## src/rtl/conv_frame_loader_if.sv

```systemverilog
// Pixel, coefficient and frame/filter signals of the convolution frame loader.
// The slave modport is the loader's view; the master modport is its surroundings.
interface conv_frame_loader_if #(
    parameter int unsigned DATA_W = 8,
    parameter int unsigned IN_DIM = 7,
    parameter int unsigned K_DIM  = 3
);
    localparam int unsigned FRAME_W = IN_DIM * IN_DIM * DATA_W;
    localparam int unsigned FILT_W  = K_DIM * K_DIM * DATA_W;

    logic              pix_valid;
    logic              pix_ready;
    logic [DATA_W-1:0] pix_data;
    logic              pix_sof;

    logic              coef_valid;
    logic              coef_ready;
    logic [DATA_W-1:0] coef_data;

    logic               frame_valid;
    logic               frame_ready;
    logic [FRAME_W-1:0] frame_data;

    logic               filter_valid;
    logic [FILT_W-1:0]  filter_data;

    logic [7:0]         frame_cnt;
    logic               frame_err;

    modport slave (
        input  pix_valid, pix_data, pix_sof, coef_valid, coef_data, frame_ready,
        output pix_ready, coef_ready, frame_valid, frame_data,
               filter_valid, filter_data, frame_cnt, frame_err
    );

    modport master (
        output pix_valid, pix_data, pix_sof, coef_valid, coef_data, frame_ready,
        input  pix_ready, coef_ready, frame_valid, frame_data,
               filter_valid, filter_data, frame_cnt, frame_err
    );
endinterface

```

## src/rtl/conv_frame_loader.sv

```systemverilog
// Assembles row-major pixel streams into whole frames (fill/hold double buffer)
// and commits complete coefficient sets as the 3x3 filter.
module conv_frame_loader #(
    parameter int unsigned DATA_W = 8,
    parameter int unsigned IN_DIM = 7,
    parameter int unsigned K_DIM  = 3
) (
    input  logic               clock,
    input  logic               reset,
    conv_frame_loader_if.slave bus
);
    localparam int unsigned NPIX       = IN_DIM * IN_DIM;
    localparam int unsigned NCOEF      = K_DIM * K_DIM;
    localparam int unsigned FRAME_W    = NPIX * DATA_W;
    localparam int unsigned FILT_W     = NCOEF * DATA_W;
    localparam int unsigned FILL_IDX_W = $clog2(NPIX);
    localparam int unsigned COEF_IDX_W = $clog2(NCOEF);

    localparam logic [FILL_IDX_W-1:0] LAST_PIX  = FILL_IDX_W'(NPIX - 1);
    localparam logic [COEF_IDX_W-1:0] LAST_COEF = COEF_IDX_W'(NCOEF - 1);

    typedef enum logic {
        S_FILL,
        S_FULL
    } state_e;

    state_e                 state_q, state_d;
    logic [FILL_IDX_W-1:0]  fill_idx_q, fill_idx_d;
    logic [COEF_IDX_W-1:0]  coef_idx_q, coef_idx_d;
    logic [FRAME_W-1:0]     fill_buf_q, fill_buf_d;
    logic [FRAME_W-1:0]     hold_buf_q, hold_buf_d;
    logic [FILT_W-1:0]      coef_shadow_q, coef_shadow_d;
    logic [FILT_W-1:0]      filter_q, filter_d;
    logic                   frame_valid_q, frame_valid_d;
    logic                   filter_valid_q, filter_valid_d;
    logic                   frame_err_q, frame_err_d;
    logic                   pix_ready_q, pix_ready_d;
    logic                   coef_ready_q, coef_ready_d;
    logic [7:0]             frame_cnt_q, frame_cnt_d;

    logic pix_acc;
    logic coef_acc;
    logic xfer;

    always_ff @(posedge clock) begin
        if (reset) begin
            state_q        <= S_FILL;
            fill_idx_q     <= '0;
            coef_idx_q     <= '0;
            fill_buf_q     <= '0;
            hold_buf_q     <= '0;
            coef_shadow_q  <= '0;
            filter_q       <= '0;
            frame_valid_q  <= 1'b0;
            filter_valid_q <= 1'b0;
            frame_err_q    <= 1'b0;
            pix_ready_q    <= 1'b0;
            coef_ready_q   <= 1'b0;
            frame_cnt_q    <= '0;
        end else begin
            state_q        <= state_d;
            fill_idx_q     <= fill_idx_d;
            coef_idx_q     <= coef_idx_d;
            fill_buf_q     <= fill_buf_d;
            hold_buf_q     <= hold_buf_d;
            coef_shadow_q  <= coef_shadow_d;
            filter_q       <= filter_d;
            frame_valid_q  <= frame_valid_d;
            filter_valid_q <= filter_valid_d;
            frame_err_q    <= frame_err_d;
            pix_ready_q    <= pix_ready_d;
            coef_ready_q   <= coef_ready_d;
            frame_cnt_q    <= frame_cnt_d;
        end
    end

    always_comb begin
        state_d        = state_q;
        fill_idx_d     = fill_idx_q;
        coef_idx_d     = coef_idx_q;
        fill_buf_d     = fill_buf_q;
        hold_buf_d     = hold_buf_q;
        coef_shadow_d  = coef_shadow_q;
        filter_d       = filter_q;
        frame_valid_d  = frame_valid_q;
        filter_valid_d = filter_valid_q;
        frame_err_d    = frame_err_q;
        frame_cnt_d    = frame_cnt_q;

        pix_acc  = bus.pix_valid && pix_ready_q;
        coef_acc = bus.coef_valid && coef_ready_q;
        xfer     = (state_q == S_FULL) && (!frame_valid_q || bus.frame_ready);

        case (state_q)
            S_FILL: begin
                if (pix_acc) begin
                    // A mid-frame start-of-frame restarts assembly at pixel 0.
                    if (bus.pix_sof && (fill_idx_q != '0)) begin
                        fill_buf_d[DATA_W-1:0] = bus.pix_data;
                        fill_idx_d             = FILL_IDX_W'(1);
                        frame_err_d            = 1'b1;
                    end else begin
                        fill_buf_d[32'(fill_idx_q) * DATA_W +: DATA_W] = bus.pix_data;
                        if (fill_idx_q == LAST_PIX) begin
                            fill_idx_d = '0;
                            state_d    = S_FULL;
                        end else begin
                            fill_idx_d = fill_idx_q + FILL_IDX_W'(1);
                        end
                    end
                end
            end
            S_FULL: begin
                if (xfer) begin
                    hold_buf_d    = fill_buf_q;
                    frame_valid_d = 1'b1;
                    frame_cnt_d   = frame_cnt_q + 8'd1;
                    state_d       = S_FILL;
                end
            end
            default: state_d = S_FILL;
        endcase

        // A consume without a replacing transfer empties the hold buffer.
        if (frame_valid_q && bus.frame_ready && !xfer) begin
            frame_valid_d = 1'b0;
        end

        if (coef_acc) begin
            coef_shadow_d[32'(coef_idx_q) * DATA_W +: DATA_W] = bus.coef_data;
            if (coef_idx_q == LAST_COEF) begin
                filter_d       = coef_shadow_d;
                filter_valid_d = 1'b1;
                coef_idx_d     = '0;
            end else begin
                coef_idx_d = coef_idx_q + COEF_IDX_W'(1);
            end
        end

        pix_ready_d  = (state_d == S_FILL);
        coef_ready_d = 1'b1;
    end

    assign bus.pix_ready    = pix_ready_q;
    assign bus.coef_ready   = coef_ready_q;
    assign bus.frame_valid  = frame_valid_q;
    assign bus.frame_data   = hold_buf_q;
    assign bus.filter_valid = filter_valid_q;
    assign bus.filter_data  = filter_q;
    assign bus.frame_cnt    = frame_cnt_q;
    assign bus.frame_err    = frame_err_q;
endmodule
```

## src/flat_wrapper.sv

```systemverilog
// flat-port wrapper written by rule: the top's interface ports become plain ports
module conv_frame_loader_flat 
#(
    parameter int unsigned DATA_W = 8,
    parameter int unsigned IN_DIM = 7,
    parameter int unsigned K_DIM  = 3
)
  (clock, reset, bus_pix_valid, bus_pix_data, bus_pix_sof, bus_coef_valid, bus_coef_data, bus_frame_ready, bus_pix_ready, bus_coef_ready, bus_frame_valid, bus_frame_data, bus_filter_valid, bus_filter_data, bus_frame_cnt, bus_frame_err);
  conv_frame_loader_if #(.DATA_W(DATA_W), .IN_DIM(IN_DIM), .K_DIM(K_DIM)) bus_i ();
  input  logic clock;
  input  logic reset;
  input wire logic [$bits(bus_i.pix_valid)-1:0] bus_pix_valid;
  input wire logic [$bits(bus_i.pix_data)-1:0] bus_pix_data;
  input wire logic [$bits(bus_i.pix_sof)-1:0] bus_pix_sof;
  input wire logic [$bits(bus_i.coef_valid)-1:0] bus_coef_valid;
  input wire logic [$bits(bus_i.coef_data)-1:0] bus_coef_data;
  input wire logic [$bits(bus_i.frame_ready)-1:0] bus_frame_ready;
  output wire logic [$bits(bus_i.pix_ready)-1:0] bus_pix_ready;
  output wire logic [$bits(bus_i.coef_ready)-1:0] bus_coef_ready;
  output wire logic [$bits(bus_i.frame_valid)-1:0] bus_frame_valid;
  output wire logic [$bits(bus_i.frame_data)-1:0] bus_frame_data;
  output wire logic [$bits(bus_i.filter_valid)-1:0] bus_filter_valid;
  output wire logic [$bits(bus_i.filter_data)-1:0] bus_filter_data;
  output wire logic [$bits(bus_i.frame_cnt)-1:0] bus_frame_cnt;
  output wire logic [$bits(bus_i.frame_err)-1:0] bus_frame_err;
  assign bus_i.pix_valid = bus_pix_valid;
  assign bus_i.pix_data = bus_pix_data;
  assign bus_i.pix_sof = bus_pix_sof;
  assign bus_i.coef_valid = bus_coef_valid;
  assign bus_i.coef_data = bus_coef_data;
  assign bus_i.frame_ready = bus_frame_ready;
  assign bus_pix_ready = bus_i.pix_ready;
  assign bus_coef_ready = bus_i.coef_ready;
  assign bus_frame_valid = bus_i.frame_valid;
  assign bus_frame_data = bus_i.frame_data;
  assign bus_filter_valid = bus_i.filter_valid;
  assign bus_filter_data = bus_i.filter_data;
  assign bus_frame_cnt = bus_i.frame_cnt;
  assign bus_frame_err = bus_i.frame_err;
  conv_frame_loader #(.DATA_W(DATA_W), .IN_DIM(IN_DIM), .K_DIM(K_DIM)) u_core (.clock(clock), .reset(reset), .bus(bus_i));
endmodule
```

## config.mk

```make
export PLATFORM = asap7
export DESIGN_NAME = conv_frame_loader_flat
export DESIGN_NICKNAME = d
export VERILOG_FILES = /design/src/rtl/conv_frame_loader_if.sv /design/src/rtl/conv_frame_loader.sv /design/src/flat_wrapper.sv
export SDC_FILE = /design/constraint.sdc
export NUM_CORES = 2
export LEC_CHECK = 0
export ABC_AREA = 1
export BUFFER_PORTS_ARGS = -buffer_cell BUFx2_ASAP7_75t_R
export CAP_MARGIN = 30
export CORE_MARGIN = 1
export CORE_UTILIZATION = 59
export CORNER = BC
export DETAILED_ROUTE_END_ITERATION = 8
export PLACE_DENSITY = 0.84
export SETUP_SLACK_MARGIN = 15.0
export SLEW_MARGIN = 15
export SYNTH_ARGS = -nofsm -noshare
export SYNTH_HDL_FRONTEND = slang
export SYNTH_SLANG_ARGS = --single-unit
```

## constraint.sdc

```tcl
# times in ps, capacitances in fF
create_clock -name clock -period 275 [get_ports clock]
set_input_delay 13.75 -clock clock [delete_from_list [all_inputs] [get_ports clock]]
set_output_delay 13.75 -clock clock [all_outputs]
set_load 2 [all_outputs]
```

==> impl_metrics.xml <==
<?xml version="1.0" encoding="UTF-8"?>
<metrics>
  <group name="pwr">
    <metric name="report.power.total" unit="mW">9.59</metric>
    <metric name="vdd.ir_drop.worst" unit="mV">9.55</metric>
    <metric name="power.leakage" unit="nW">421</metric>
    <metric name="intPower" unit="mW">7.32</metric>
    <metric name="power_frac_comb" unit="%">6.8</metric>
    <metric name="power_density" unit="mW/mm²">14400</metric>
    <metric name="power.sequential.fraction" unit="%">54.4</metric>
    <metric name="power.share.switching" unit="%">23.7</metric>
    <metric name="switching_power" unit="mW">2.27</metric>
    <metric name="clockPowerShare" unit="%">38.8</metric>
  </group>
  <group name="floorplan">
    <metric name="placementRows" unit="">117</metric>
    <metric name="die_width" unit="µm">33.8</metric>
    <metric name="die_y" unit="µm">33.8</metric>
    <metric name="initial_core_util" unit="%">59.5</metric>
    <metric name="die_area" unit="mm²">0.00114</metric>
    <metric name="boundary_pin_count" unit="">499</metric>
    <metric name="fp.coreArea" unit="mm²">0.00100</metric>
  </group>
  <group name="global_route">
    <metric name="gr-usage-all-layers" unit="%">14.5</metric>
    <metric name="grt_start_max_net_pins" unit="">68</metric>
    <metric name="number_of_global_route_vias_before_repair" unit="">36800</metric>
    <metric name="globalRoute.totalOverflow" unit="">0</metric>
    <metric name="grt_pass1_wl" unit="µm">21100</metric>
  </group>
  <group name="critical_path">
    <metric name="timing.reg2reg.setup_slack" unit="ps">15</metric>
    <metric name="classification_of_the_worst_setup_path" unit="">register to register</metric>
    <metric name="worstRegToRegCells" unit="">11</metric>
    <metric name="worst-endpoint-required" unit="ps">338</metric>
    <metric name="critical-path-top-delay-family" unit="">buffers and inverters</metric>
    <metric name="highest_cell_delay_on_the_worst_timing_path" unit="ps">46</metric>
    <metric name="timing.critical_path.fanout_max" unit="">11</metric>
    <metric name="crit_path_cell_trace" unit="">BUFx3, INVx2, NOR2x2, AND3x1, INVx1, NOR2x1, NAND2x1, BUFx3, INVx3, NAND2x1, AOI21x1</metric>
    <metric name="arrival" unit="ps">323</metric>
    <metric name="startpoint_type" unit="">register</metric>
    <metric name="start_of_the_worst_register_to_register_path" unit="">u_core.fill_idx_q[1]</metric>
    <metric name="end_kind" unit="">register</metric>
    <metric name="worst_path_max_delay_cell" unit="">DFFHQNx1</metric>
    <metric name="reg2reg_to" unit="">u_core.fill_buf_q[300]</metric>
    <metric name="cp.buffers_inverters" unit="">5</metric>
  </group>
  <group name="min_path">
    <metric name="timing.hold.worst.class" unit="">input pin to register</metric>
    <metric name="holdCritStartpoint" unit="">bus_coef_data[3]</metric>
    <metric name="min_delay_path_depth" unit="">7</metric>
    <metric name="hold_end" unit="">u_core.bus.filter_data[11]</metric>
  </group>
  <group name="synthesis">
    <metric name="post-synth-top-area-fraction" unit="%">46.0</metric>
    <metric name="post_synth_fa_ha_maj_area_fraction" unit="%">0</metric>
    <metric name="synth-compound-area-share" unit="%">29.6</metric>
    <metric name="postSynthNetCount" unit="">4558</metric>
    <metric name="netlist-cell-type-count" unit="">32</metric>
    <metric name="ys_ff_latch" unit="">944</metric>
    <metric name="synth_comb_area_leader" unit="">compound AO/OA/AOI/OAI gates</metric>
    <metric name="synth_xor_area_share" unit="%">0.215</metric>
    <metric name="top_cell_type_by_total_area_after_synthesis" unit="">DFFHQNx1</metric>
    <metric name="syn-mean-instance-area" unit="µm²">0.132</metric>
    <metric name="synth.yosys.seq_area_share" unit="%">46.0</metric>
    <metric name="synth.area.top_cells" unit="">DFFHQNx1 (46%), AOI21x1 (11%), OA21x2 (7.2%)</metric>
    <metric name="post_synthesis_simple_gate_area_fraction" unit="%">14.1</metric>
    <metric name="syn_area" unit="µm²">598</metric>
    <metric name="postSynthCellCount" unit="">4536</metric>
    <metric name="yosys_warnings" unit="">1</metric>
  </group>
  <group name="drt">
    <metric name="route.antenna.remaining_nets" unit="">0</metric>
    <metric name="wl_m2" unit="µm">5180</metric>
    <metric name="m3_wirelength" unit="µm">6770</metric>
    <metric name="drt_wl_total" unit="µm">14300</metric>
    <metric name="dr.first_iter.drc_count" unit="">1034</metric>
    <metric name="wl_per_cell" unit="µm">2.68</metric>
    <metric name="route.detailed.drc" unit="">0</metric>
    <metric name="m4_wirelength" unit="µm">1830</metric>
    <metric name="via_count" unit="">41400</metric>
    <metric name="via_per_inst" unit="">7.72</metric>
    <metric name="drtPass1Iterations" unit="">4</metric>
  </group>
  <group name="place">
    <metric name="dp.cells" unit="">5166</metric>
    <metric name="place.port_buffers" unit="">498</metric>
    <metric name="dp_hpwl" unit="µm">10400</metric>
    <metric name="gp_congestion" unit="">0.629</metric>
  </group>
  <group name="final_layout">
    <metric name="finish.net_count" unit="">5059</metric>
    <metric name="n_antenna_cell" unit="">0</metric>
    <metric name="area_growth" unit="%">11.2</metric>
    <metric name="finalCoreUtilization" unit="%">66.1</metric>
    <metric name="multi_input_combinational_cell_area" unit="µm²">264</metric>
    <metric name="ff_latch_area" unit="µm²">275</metric>
    <metric name="layout.cells.non_filler" unit="">5363</metric>
    <metric name="share_of_layout_cells_above_drive_strength_1" unit="%">28.7</metric>
    <metric name="layout.filler_cells" unit="">4837</metric>
  </group>
  <group name="timing">
    <metric name="fin_tns_setup" unit="ps">0</metric>
    <metric name="timing.final.max_slew_violations" unit="">0</metric>
    <metric name="finalSetupViolCount" unit="">0</metric>
    <metric name="relSlewSlack" unit="%">43.5</metric>
    <metric name="fin_skew" unit="ps">10.9</metric>
    <metric name="final_min_period_over_clock_period" unit="%">94.4</metric>
    <metric name="timing.fmax" unit="MHz">3850</metric>
    <metric name="final-hold-violation-count" unit="">0</metric>
    <metric name="grt_setup_unrepaired" unit="">true</metric>
    <metric name="max_slew.worst_pin.slew" unit="ps">181</metric>
    <metric name="period_minus_slack" unit="ps">260</metric>
    <metric name="hold_ws" unit="ps">6.13</metric>
  </group>
  <group name="clocking">
    <metric name="clk-insertion-delay-late" unit="ps">83</metric>
    <metric name="htree_levels" unit="">2</metric>
    <metric name="cts.reportedPaths.clkPinSlew" unit="ps">17</metric>
    <metric name="clock_sink_count" unit="">944</metric>
    <metric name="cts_tree" unit="">built</metric>
    <metric name="ctsLongestPathBuffers" unit="">3</metric>
    <metric name="cts.root.buffer_cell" unit="">BUFx8</metric>
    <metric name="tritoncts.num_buffers" unit="">46</metric>
  </group>
  <group name="job">
    <metric name="drv.max_cap_violation_count" unit="">0</metric>
  </group>
  <group name="outcome">
    <metric name="run_status" unit="">finished, final reports clean</metric>
  </group>
</metrics>
per-stage QoR:
stage          setup slack (ps)  instance area [µm²]
6_report                   15.4                  665
5_1_grt                    10.5                  665
4_1_cts                    9.52                  662
3_5_place_dp               2.41                  634
3_3_place_gp               7.63                  634
2_1_floorplan              16.1                  598
cell families after synthesis:
group,Yosys count
AO/OA/AOI/OAI,1644
XOR/XNOR,8
AND/OR/NAND/NOR,847
buffers and inverters,1093
flip-flops,944
layer usage:
| layer | vias to the layer above | track usage (%) | share of wire (%) |
|---|---|---|---|
| M1 | 15600 | - | - |
| M2 | 22400 | 34.9 | 36 |
| M3 | 2920 | 28.4 | 47 |
| M4 | 518 | 4.20 | 13 |
| M5 | 6 | 3.45 | 3.9 |
| M6 | 4 | 0.0268 | 0.014 |
| M7 | - | 0.0386 | 0.035 |
Yosys cell counts:
| master | count |
|---|---|
| NOR3x2 | 1 |
| INVx1 | 745 |
| AND2x2 | 43 |
| BUFx5 | 2 |
| AOI21x1 | 544 |
| NAND2x2 | 11 |
| NOR2x1 | 266 |
| INVx2 | 1 |
| BUFx6f | 12 |
| AO22x1 | 48 |
| BUFx3 | 35 |
| BUFx4f | 11 |
| OR5x1 | 14 |
| AND5x1 | 2 |
| DFFHQNx1 | 944 |
| BUFx12f | 1 |
| OAI21x1 | 217 |
| OA21x2 | 424 |
| NAND2x1 | 300 |
| AO21x1 | 344 |
| AND4x1 | 10 |
| NAND3x1 | 100 |
| NOR3x1 | 17 |
| AND3x1 | 68 |
| OR4x1 | 6 |
| BUFx2 | 285 |
| NOR2x2 | 6 |
| XOR2x2 | 8 |
| OAI22x1 | 16 |
| OR2x2 | 3 |
| INVx3 | 1 |
| OA211x2 | 51 |
placed cells by master (no fill, tap or decap), drive strengths merged, types with 6 or more instances in the layout:
master and n:
OAI21 217, AND2 43, XOR2 9, INV 757, AO22 48, AOI21 544
OA211 51, NOR3 18, AND4 10, OA21 424, AND3 68, DFFHQN 944
OR4 6, NAND3 100, NAND2 311, OAI22 16, BUF 867, AO21 344
OR5 14, NOR2 272
worst register-to-register path, stage delays in order, from the launching register on:
cell	delay, ps
DFFHQNx1	46
BUFx3	25
INVx2	17
NOR2x2	18
AND3x1	28
INVx1	17
NOR2x1	19
NAND2x1	9
BUFx3	24
INVx3	17
NAND2x1	10
AOI21x1	10
power groups by stage:
stage,clock network [mW],registers [mW],logic [mW]
floorplan,0,5.40,0.511
global placement,0,5.40,0.595
detailed placement,0,5.40,0.599
CTS,3.72,5.23,0.633
global route,3.86,5.21,0.667
finish,3.72,5.22,0.651
what timing repair did:
action / 4_1_cts / 5_1_grt
setup endpoints to repair: 212 / 287
hold endpoints to repair: 308 / 1
setup buffers: 14 / 16
pin swaps: 7 / 10
hold buffers: 84 / 1
gates cloned: 0 / 1
resized for setup: 12 / 15
worst max path at each step:
stage / startpoint / endpoint / slack, ps / cells after the start
final: u_core.fill_idx_q[1] / u_core.fill_buf_q[300] / 15 / 11
after global routing: u_core.fill_idx_q[2] / u_core.fill_buf_q[300] / 10 / 11
after CTS: u_core.fill_idx_q[4] / u_core.fill_buf_q[298] / 10 / 10
after detailed placement: u_core.fill_idx_q[3] / u_core.fill_buf_q[182] / 2 / 8
after global placement: u_core.fill_idx_q[4] / u_core.fill_buf_q[269] / 8 / 9
after floorplan: u_core.fill_idx_q[2] / u_core.fill_buf_q[21] / 16 / 9
area by class of cell:
class / instances / area share (%)
clock buffers: 69 / 2.73
clock inverters: 12 / 0.244
inverters: 747 / 4.95
multi-input cells: 2500 / 39.7
flip-flops and latches: 944 / 41.4
well taps: 293 / 1.29
repair buffers: 798 / 9.67
registers in the layout, indices dropped and copies added (netlist names), 4 cells and up:
signal / count
u_core.bus.frame_data: 392
u_core.fill_buf_q: 392
u_core.bus.filter_data: 72
u_core.coef_shadow_q: 64
u_core.bus.frame_cnt: 8
u_core.fill_idx_q: 6
u_core.coef_idx_q: 4
Note: power is estimated with default switching activity, not from simulation.
